==> src/rtl/sram_pkg.sv <==
// rtl/sram_pkg.sv - shared encodings and defaults for the RAM scan reader
//
// Contents:
//   scan_state_t          FSM state encoding (IDLE, REQ, CAPT, HOLD)
//   ADDR_W_DEF            default RAM address width (depth is 2**ADDR_W)
//   DATA_W_DEF            default RAM word width
//   HOLD_CYCLES_DEF       default display time per word, in clock cycles
//   DEBOUNCE_CYCLES_DEF   default settle time of the push-button debouncer
package sram_pkg;

   localparam int ADDR_W_DEF          = 4;
   localparam int DATA_W_DEF          = 4;
   localparam int HOLD_CYCLES_DEF     = 25_000_000;
   localparam int DEBOUNCE_CYCLES_DEF = 250_000;

   typedef enum logic [1:0] {
      IDLE = 2'd0,
      REQ  = 2'd1,
      CAPT = 2'd2,
      HOLD = 2'd3
   } scan_state_t;

endpackage

==> src/rtl/sram_scan_reader_if.sv <==
// rtl/sram_scan_reader_if.sv - single-port RAM a-port bundle
//
// Signals:
//   mem_ena    RAM enable
//   mem_wea    RAM write enable
//   mem_addr   RAM address (ADDR_W bits)
//   mem_rdata  RAM read data (DATA_W bits), valid one cycle after an enabled address
// Modports:
//   master  the sequencer driving the RAM
//   slave   the RAM itself
interface sram_scan_reader_if #(
   parameter int ADDR_W = 4,
   parameter int DATA_W = 4
);

   logic              mem_ena;
   logic              mem_wea;
   logic [ADDR_W-1:0] mem_addr;
   logic [DATA_W-1:0] mem_rdata;

   modport master (
      output mem_ena,
      output mem_wea,
      output mem_addr,
      input  mem_rdata
   );

   modport slave (
      input  mem_ena,
      input  mem_wea,
      input  mem_addr,
      output mem_rdata
   );

endinterface

==> src/rtl/btn_in.sv <==
// rtl/btn_in.sv - push-button synchroniser and debouncer with one-cycle press pulse
//
// Ports:
//   clock     system clock, rising edge
//   n_reset   asynchronous active-low reset
//   btn_in    raw push-button level
//   btn_out   registered single-cycle pulse on each debounced 0->1 transition
// Parameter:
//   DEBOUNCE_CYCLES  cycles the synchronised level must stay changed before it is accepted (>= 1)
module btn_in #(
   parameter int DEBOUNCE_CYCLES = 250_000
) (
   input  logic clock,
   input  logic n_reset,
   input  logic btn_in,
   output logic btn_out
);

   localparam int              CNT_W    = (DEBOUNCE_CYCLES > 1) ? $clog2(DEBOUNCE_CYCLES) : 1;
   localparam logic [CNT_W-1:0] CNT_LAST = CNT_W'(DEBOUNCE_CYCLES - 1);

   logic             sync0;
   logic             sync1;
   logic             stable;
   logic [CNT_W-1:0] cnt;

   always_ff @(posedge clock or negedge n_reset) begin
      if (!n_reset) begin
         sync0   <= 1'b0;
         sync1   <= 1'b0;
         stable  <= 1'b0;
         cnt     <= '0;
         btn_out <= 1'b0;
      end else begin
         sync0   <= btn_in;
         sync1   <= sync0;
         btn_out <= 1'b0;
         // Any bounce back to the accepted level restarts the settle window.
         if (sync1 == stable) begin
            cnt <= '0;
         end else if (cnt == CNT_LAST) begin
            cnt     <= '0;
            stable  <= sync1;
            btn_out <= sync1;
         end else begin
            cnt <= cnt + 1'b1;
         end
      end
   end

endmodule

==> src/rtl/sram_scan_reader.sv <==
// rtl/sram_scan_reader.sv - walks every RAM address on a button press and displays each word
//
// Ports:
//   clock      system clock, rising edge
//   n_reset    asynchronous active-low reset
//   btn        raw push-button, debounced by btn_in
//   mem        RAM a-port (master): mem_ena, mem_wea (always 0), mem_addr out; mem_rdata in
//   led        displayed word
//   addr_led   address of the displayed word
//   busy       high while a scan is active
// Build option:
//   SRAM_SCAN_LOOP_EN  when defined, the scan wraps from the last address back to 0
//                      and keeps running until a press or reset; otherwise it stops in IDLE.
module sram_scan_reader
   import sram_pkg::*;
#(
   parameter int ADDR_W          = ADDR_W_DEF,
   parameter int DATA_W          = DATA_W_DEF,
   parameter int HOLD_CYCLES     = HOLD_CYCLES_DEF,
   parameter int DEBOUNCE_CYCLES = DEBOUNCE_CYCLES_DEF
) (
   input  logic                clock,
   input  logic                n_reset,
   input  logic                btn,
   sram_scan_reader_if.master  mem,
   output logic [DATA_W-1:0]   led,
   output logic [ADDR_W-1:0]   addr_led,
   output logic                busy
);

   localparam int               CNT_W     = (HOLD_CYCLES > 1) ? $clog2(HOLD_CYCLES) : 1;
   localparam logic [CNT_W-1:0] HOLD_LAST = CNT_W'(HOLD_CYCLES - 1);

`ifdef SRAM_SCAN_LOOP_EN
   localparam scan_state_t END_STATE = REQ;
`else
   localparam scan_state_t END_STATE = IDLE;
`endif

   scan_state_t       state;
   scan_state_t       state_nxt;
   logic              press;
   logic [ADDR_W-1:0] scan_addr;
   logic [CNT_W-1:0]  hold_cnt;
   logic              hold_done;
   logic              last_addr;

   btn_in #(
      .DEBOUNCE_CYCLES (DEBOUNCE_CYCLES)
   ) u_btn_in (
      .clock   (clock),
      .n_reset (n_reset),
      .btn_in  (btn),
      .btn_out (press)
   );

   assign hold_done = (hold_cnt == HOLD_LAST);
   assign last_addr = (scan_addr == {ADDR_W{1'b1}});

   assign mem.mem_wea  = 1'b0;
   assign mem.mem_addr = scan_addr;

   always_ff @(posedge clock or negedge n_reset) begin
      if (!n_reset) begin
         state <= IDLE;
      end else begin
         state <= state_nxt;
      end
   end

   // A press while scanning always aborts, even on the cycle the hold expires.
   always_comb begin
      state_nxt = state;
      case (state)
         IDLE: if (press) state_nxt = REQ;
         REQ:  state_nxt = press ? IDLE : CAPT;
         CAPT: state_nxt = press ? IDLE : HOLD;
         HOLD: begin
            if (press) begin
               state_nxt = IDLE;
            end else if (hold_done) begin
               state_nxt = last_addr ? END_STATE : REQ;
            end
         end
         default: state_nxt = IDLE;
      endcase
   end

   always_comb begin
      busy        = (state != IDLE);
      mem.mem_ena = (state == REQ);
   end

   // Display, scan address and hold counter. Updates are suppressed on an
   // abort so the last shown word and address stay on the LEDs.
   always_ff @(posedge clock or negedge n_reset) begin
      if (!n_reset) begin
         scan_addr <= '0;
         hold_cnt  <= '0;
         led       <= '0;
         addr_led  <= '0;
      end else begin
         case (state)
            IDLE: begin
               if (press) begin
                  scan_addr <= '0;
                  led       <= '0;
                  addr_led  <= '0;
               end
            end
            CAPT: begin
               if (!press) begin
                  led      <= mem.mem_rdata;
                  addr_led <= scan_addr;
                  hold_cnt <= '0;
               end
            end
            HOLD: begin
               if (!press) begin
                  if (hold_done) begin
                     hold_cnt <= '0;
                     if (!last_addr) begin
                        scan_addr <= scan_addr + 1'b1;
                     end else begin
`ifdef SRAM_SCAN_LOOP_EN
                        scan_addr <= '0;
`else
                        scan_addr <= scan_addr;
`endif
                     end
                  end else begin
                     hold_cnt <= hold_cnt + 1'b1;
                  end
               end
            end
            default: ;
         endcase
      end
   end

endmodule
==> src/flat_wrapper.sv <==
// flat-port wrapper written by rule: the top's interface ports become plain ports
module sram_scan_reader_flat import sram_pkg::*;
#(
   parameter int ADDR_W          = ADDR_W_DEF,
   parameter int DATA_W          = DATA_W_DEF,
   parameter int HOLD_CYCLES     = HOLD_CYCLES_DEF,
   parameter int DEBOUNCE_CYCLES = DEBOUNCE_CYCLES_DEF
)
  (clock, n_reset, btn, led, addr_led, busy, mem_mem_ena, mem_mem_wea, mem_mem_addr, mem_mem_rdata);
  sram_scan_reader_if #(.ADDR_W(ADDR_W), .DATA_W(DATA_W)) mem_i ();
  input  logic clock;
  input  logic n_reset;
  input  logic btn;
  output logic [DATA_W-1:0] led;
  output logic [ADDR_W-1:0] addr_led;
  output logic busy;
  output wire logic [$bits(mem_i.mem_ena)-1:0] mem_mem_ena;
  output wire logic [$bits(mem_i.mem_wea)-1:0] mem_mem_wea;
  output wire logic [$bits(mem_i.mem_addr)-1:0] mem_mem_addr;
  input wire logic [$bits(mem_i.mem_rdata)-1:0] mem_mem_rdata;
  assign mem_mem_ena = mem_i.mem_ena;
  assign mem_mem_wea = mem_i.mem_wea;
  assign mem_mem_addr = mem_i.mem_addr;
  assign mem_i.mem_rdata = mem_mem_rdata;
  sram_scan_reader #(.ADDR_W(ADDR_W), .DATA_W(DATA_W), .HOLD_CYCLES(HOLD_CYCLES), .DEBOUNCE_CYCLES(DEBOUNCE_CYCLES)) u_core (.clock(clock), .n_reset(n_reset), .btn(btn), .mem(mem_i), .led(led), .addr_led(addr_led), .busy(busy));
endmodule
==> config.mk <==
export PLATFORM = ihp-sg13g2
export DESIGN_NAME = sram_scan_reader_flat
export DESIGN_NICKNAME = d
export VERILOG_FILES = /design/src/rtl/sram_pkg.sv /design/src/rtl/sram_scan_reader_if.sv /design/src/rtl/btn_in.sv /design/src/rtl/sram_scan_reader.sv /design/src/flat_wrapper.sv
export SDC_FILE = /design/constraint.sdc
export NUM_CORES = 1
export LEC_CHECK = 0
export BUFFER_PORTS_ARGS = -buffer_cell sg13g2_buf_2
export CORE_UTILIZATION = 40
export DETAILED_ROUTE_END_ITERATION = 8
export MAX_ROUTING_LAYER = Metal4
export SLEW_MARGIN = 25
export SYNTH_ARGS = -nofsm -noshare
export SYNTH_HDL_FRONTEND = slang
export SYNTH_SLANG_ARGS = --single-unit
==> constraint.sdc <==
create_clock -name clock -period 2.3 [get_ports clock]
set_clock_uncertainty 0.1 [all_clocks]
set_input_delay 0.23 -clock clock [delete_from_list [all_inputs] [get_ports clock]]
set_output_delay 0.23 -clock clock [all_outputs]
set_load 0.01 [all_outputs]
==> results.py <==
metrics = {
    "sta": {
        "timing.hold.ws_ns": 0.02018,
        "maxSlewHeadroom": 0.8257,
        "slew_violations": 0,
        "layout_min_cycle_time_ns": 1.648,
        "max_freq_mhz": 606.7,
        "rsz0062_at_grt": "false",
        "finalSetupTns_ns": 0,
        "drv_fanout": 1,
        "tightest_slew_ns": 0.4371,
        "period_share": 0.7167,
        "setup_slack_ns": 0.6517,
        "hold_viol_final": 0,
        "setup_viol": 0,
    },
    "die": {
        "die_h_um": 158.1,
        "io_pins": 22,
        "dieArea_um2": 25000,
        "initial_utilization": 0.4096,
        "row_count": 32,
        "core_um2": 14810,
        "die_w_um": 158.1,
        "n_tap_cell": 0,
    },
    "clocking": {
        "cts_made_buffers": 17,
        "cts_setup_buffers": 0,
        "clk_root_buffer_cell": "buf_4",
        "cts_tree": "done",
        "htreeDepth": 4,
        "cts_buffer_depth": 2,
        "clk_pin_slew_worst_paths_ns": 0.03,
        "cts.sinks": 61,
        "clock_latency_ns": 0.33,
    },
    "synthesis": {
        "syn_nets": 394,
        "ys_warn_count": 1,
        "synth_seq_area_share": 0.4929,
        "synth_cell_types": 31,
        "synth-seq-cells": 61,
        "ys_top_cells_by_area": "dfrbpq_1, a22oi_1, nand4_1",
        "yosysTopAreaCellShare": 0.4929,
        "syn_area_per_cell_um2": 15.67,
        "netlist_area_um2": 6064,
        "synth_top_cell_by_area": "dfrbpq_1",
        "synth_cells": 387,
    },
    "grt": {
        "grt_pass1_wl_mm": 17.00,
        "grt_pass1_vias": 2878,
        "grtUsageTotal": 0.08185,
        "grt-ovfl-total": 0,
        "antenna_found_initial": 0,
        "grt_start_max_net_pins": 17,
    },
    "placement": {
        "portBuffers": 20,
        "postPlaceCellArea_um2": 6294,
        "pre_cts_slack_ns": 0.6780,
        "place_congestion": 0.5530,
        "hpwl_mm": 7.378,
    },
    "worst_setup_path": {
        "critPathSlowestCell": "nand4_1",
        "cp.required_ns": 2.40,
        "slowest_delay_ns": 0.35,
        "r2r_cells": 6,
        "rr_endpoint": "u_core.hold_cnt[11]$_DFFE_PN0P_",
        "crit_family": "simple AND/OR/NAND/NOR gates",
        "r2r_setup_slack_ns": 0.65,
        "path_cells": "nand4_1, nor4_1, nand4_1, buf_1, nand4_1, nand3_1",
        "crit_top_cell": "nand4_1",
        "path_buf_inv": 1,
        "end_kind": "register",
        "cp_num_cells": 6,
        "path_max_fanout": 8,
        "cp.arrival_ns": 1.75,
        "critPathKind": "register to register",
        "start_kind": "register",
        "reg2reg_from": "u_core.hold_cnt[11]$_DFFE_PN0P_",
    },
    "final_layout": {
        "fill_cells": 861,
        "nNetsFinal": 443,
        "syn2layout_area_growth_pct": 10.80,
        "finalInstanceArea_um2": 6719,
        "post-route-util": 0.4538,
        "diodes": 0,
        "layout-drive-gt1-share": 0.09611,
    },
    "routing": {
        "routed_via_density": 6.597,
        "first_pass_iters": 4,
        "wl_per_cell_um": 23.26,
        "drc": 0,
        "drtIter0Drc": 183,
        "ant_nets": 0,
        "wl_mm": 10.17,
        "dr_total_vias": 2883,
    },
    "worst_hold_path": {
        "hold_class": "primary input to async pin",
    },
    "run_status": {
        "outcome": "finished with violations",
        "failed_checks": "fanout limit",
    },
    "power_and_ir_drop": {
        "p_per_area_nw_per_um2": 342.0,
        "vdd_drop_max_mv": 4.812,
        "power_leakage_uw": 0.5394,
    },
    "job": {
        "cap_violations": 0,
    },
}
-- cells by family after synthesis --
family                 after synthesis  share of synthesized area
AND/OR/NAND/NOR                    185                     0.2858
buffers and inverters               62                    0.06435
flip-flops                          61                     0.4929
AO/OA/AOI/OAI                       53                    0.09168
XOR/XNOR                            18                    0.04310
multiplexers                         7                    0.02095
other                                1                   0.001197
-- timing repair --
item                                   in CTS  in global routing
resized for setup                           0                  0
hold buffers                                1                  0
endpoints found under the hold margin       1                  0
-- routing by layer --
layer | wire (µm) | global-route usage | up-vias
Metal4 | 324 | 0 | 0
Metal5 | 0 | - | -
Metal3 | 4377 | 0.09333 | 64
Metal1 | - | - | 1513
Metal2 | 5463 | 0.1490 | 1306
-- synthesized netlist by cell type, drive strengths merged --
library cell and number:
xnor2 7, mux2 7, or4 2, nor3 13
and4 6, dfrbpq 61, nand4 31, nand3b 4
nor2b 3, or2 5, buf 20, tielo 1
and2 5, a22oi 32, nand2b 8, nand2 24
and3 2, nand3 32, xor2 11, nor2 40
inv 42, a21o 5, nor4 10, o21ai 12
a21oi 4
-- report_power, final --
part / switching (µW) / total [µW] / internal [µW]
logic: 21.0 / 31.0 / 10.0
registers: 3.39 / 1440 / 1440
clock network: 298 / 824 / 526
total: 322 / 2300 / 1980
-- worst max-delay path by stage --
stage	start	end	slack, ns
after floorplan	u_core.hold_cnt[1]$_DFFE_PN0P_	u_core.hold_cnt[15]$_DFFE_PN0P_	0.97
after global placement	u_core.hold_cnt[11]$_DFFE_PN0P_	u_core.hold_cnt[11]$_DFFE_PN0P_	0.70
after detailed placement	u_core.hold_cnt[0]$_DFFE_PN0P_	u_core.hold_cnt[11]$_DFFE_PN0P_	0.68
after CTS	u_core.hold_cnt[11]$_DFFE_PN0P_	u_core.hold_cnt[11]$_DFFE_PN0P_	0.67
after global routing	u_core.hold_cnt[11]$_DFFE_PN0P_	u_core.hold_cnt[11]$_DFFE_PN0P_	0.47
final	u_core.hold_cnt[11]$_DFFE_PN0P_	u_core.hold_cnt[11]$_DFFE_PN0P_	0.65
-- metrics by stage --
stage               power (µW)  std cells
floorplan                 1466        387
global route              2372        437
CTS                       2320        437
finish                    2298        437
detailed placement        1487        416
global placement          1486        416
-- cells in the final DEF, fill, tap and decap left out --
master | synthesis | final
inv_1 | 42 | 45
nor2b_1 | 3 | 3
dlygate4sd3_1 | 0 | 1
xnor2_1 | 7 | 7
a22oi_1 | 32 | 32
nand3_1 | 32 | 32
nor4_1 | 9 | 9
and4_1 | 5 | 5
nand3b_1 | 4 | 4
o21ai_1 | 12 | 12
nor3_1 | 11 | 11
buf_4 | 1 | 1
xor2_1 | 11 | 11
and2_1 | 5 | 5
nand2_1 | 24 | 24
and4_2 | 1 | 1
nand4_1 | 31 | 31
buf_1 | 14 | 29
or4_1 | 2 | 2
or2_1 | 5 | 5
a21oi_1 | 4 | 4
tielo | 1 | 1
mux2_1 | 7 | 7
nor2_1 | 39 | 39
dfrbpq_1 | 61 | 61
and3_1 | 2 | 2
nor4_2 | 1 | 1
buf_8 | 0 | 16
nor2_2 | 1 | 1
buf_2 | 5 | 20
a21o_1 | 5 | 5
nand2b_1 | 8 | 8
nor3_2 | 2 | 2
-- sequential cells by signal (all words and copies together), names as in the netlist --
name,flops
u_core.addr_led,4
u_core.hold_cnt,25
u_core.led,4
u_core.mem.mem_addr,4
u_core.state,2
u_core.u_btn_in.btn_out,1
u_core.u_btn_in.cnt,18
u_core.u_btn_in.stable,1
u_core.u_btn_in.sync0,1
u_core.u_btn_in.sync1,1
-- final cells by class --
| cell class | count | area, µm² | share of cell area |
|---|---|---|---|
| Inverter | 42 | 228.6 | 0.03403 |
| Clock inverter | 3 | 16.33 | 0.002430 |
| Clock buffer | 17 | 391.9 | 0.05833 |
| Timing Repair Buffer | 50 | 408.2 | 0.06076 |
| Sequential cell | 61 | 2988 | 0.4448 |
| Tie cell | 1 | 7.258 | 0.001080 |
| Multi-Input combinational cell | 263 | 2678 | 0.3986 |
No activity file was read; power rests on OpenSTA's default activity.
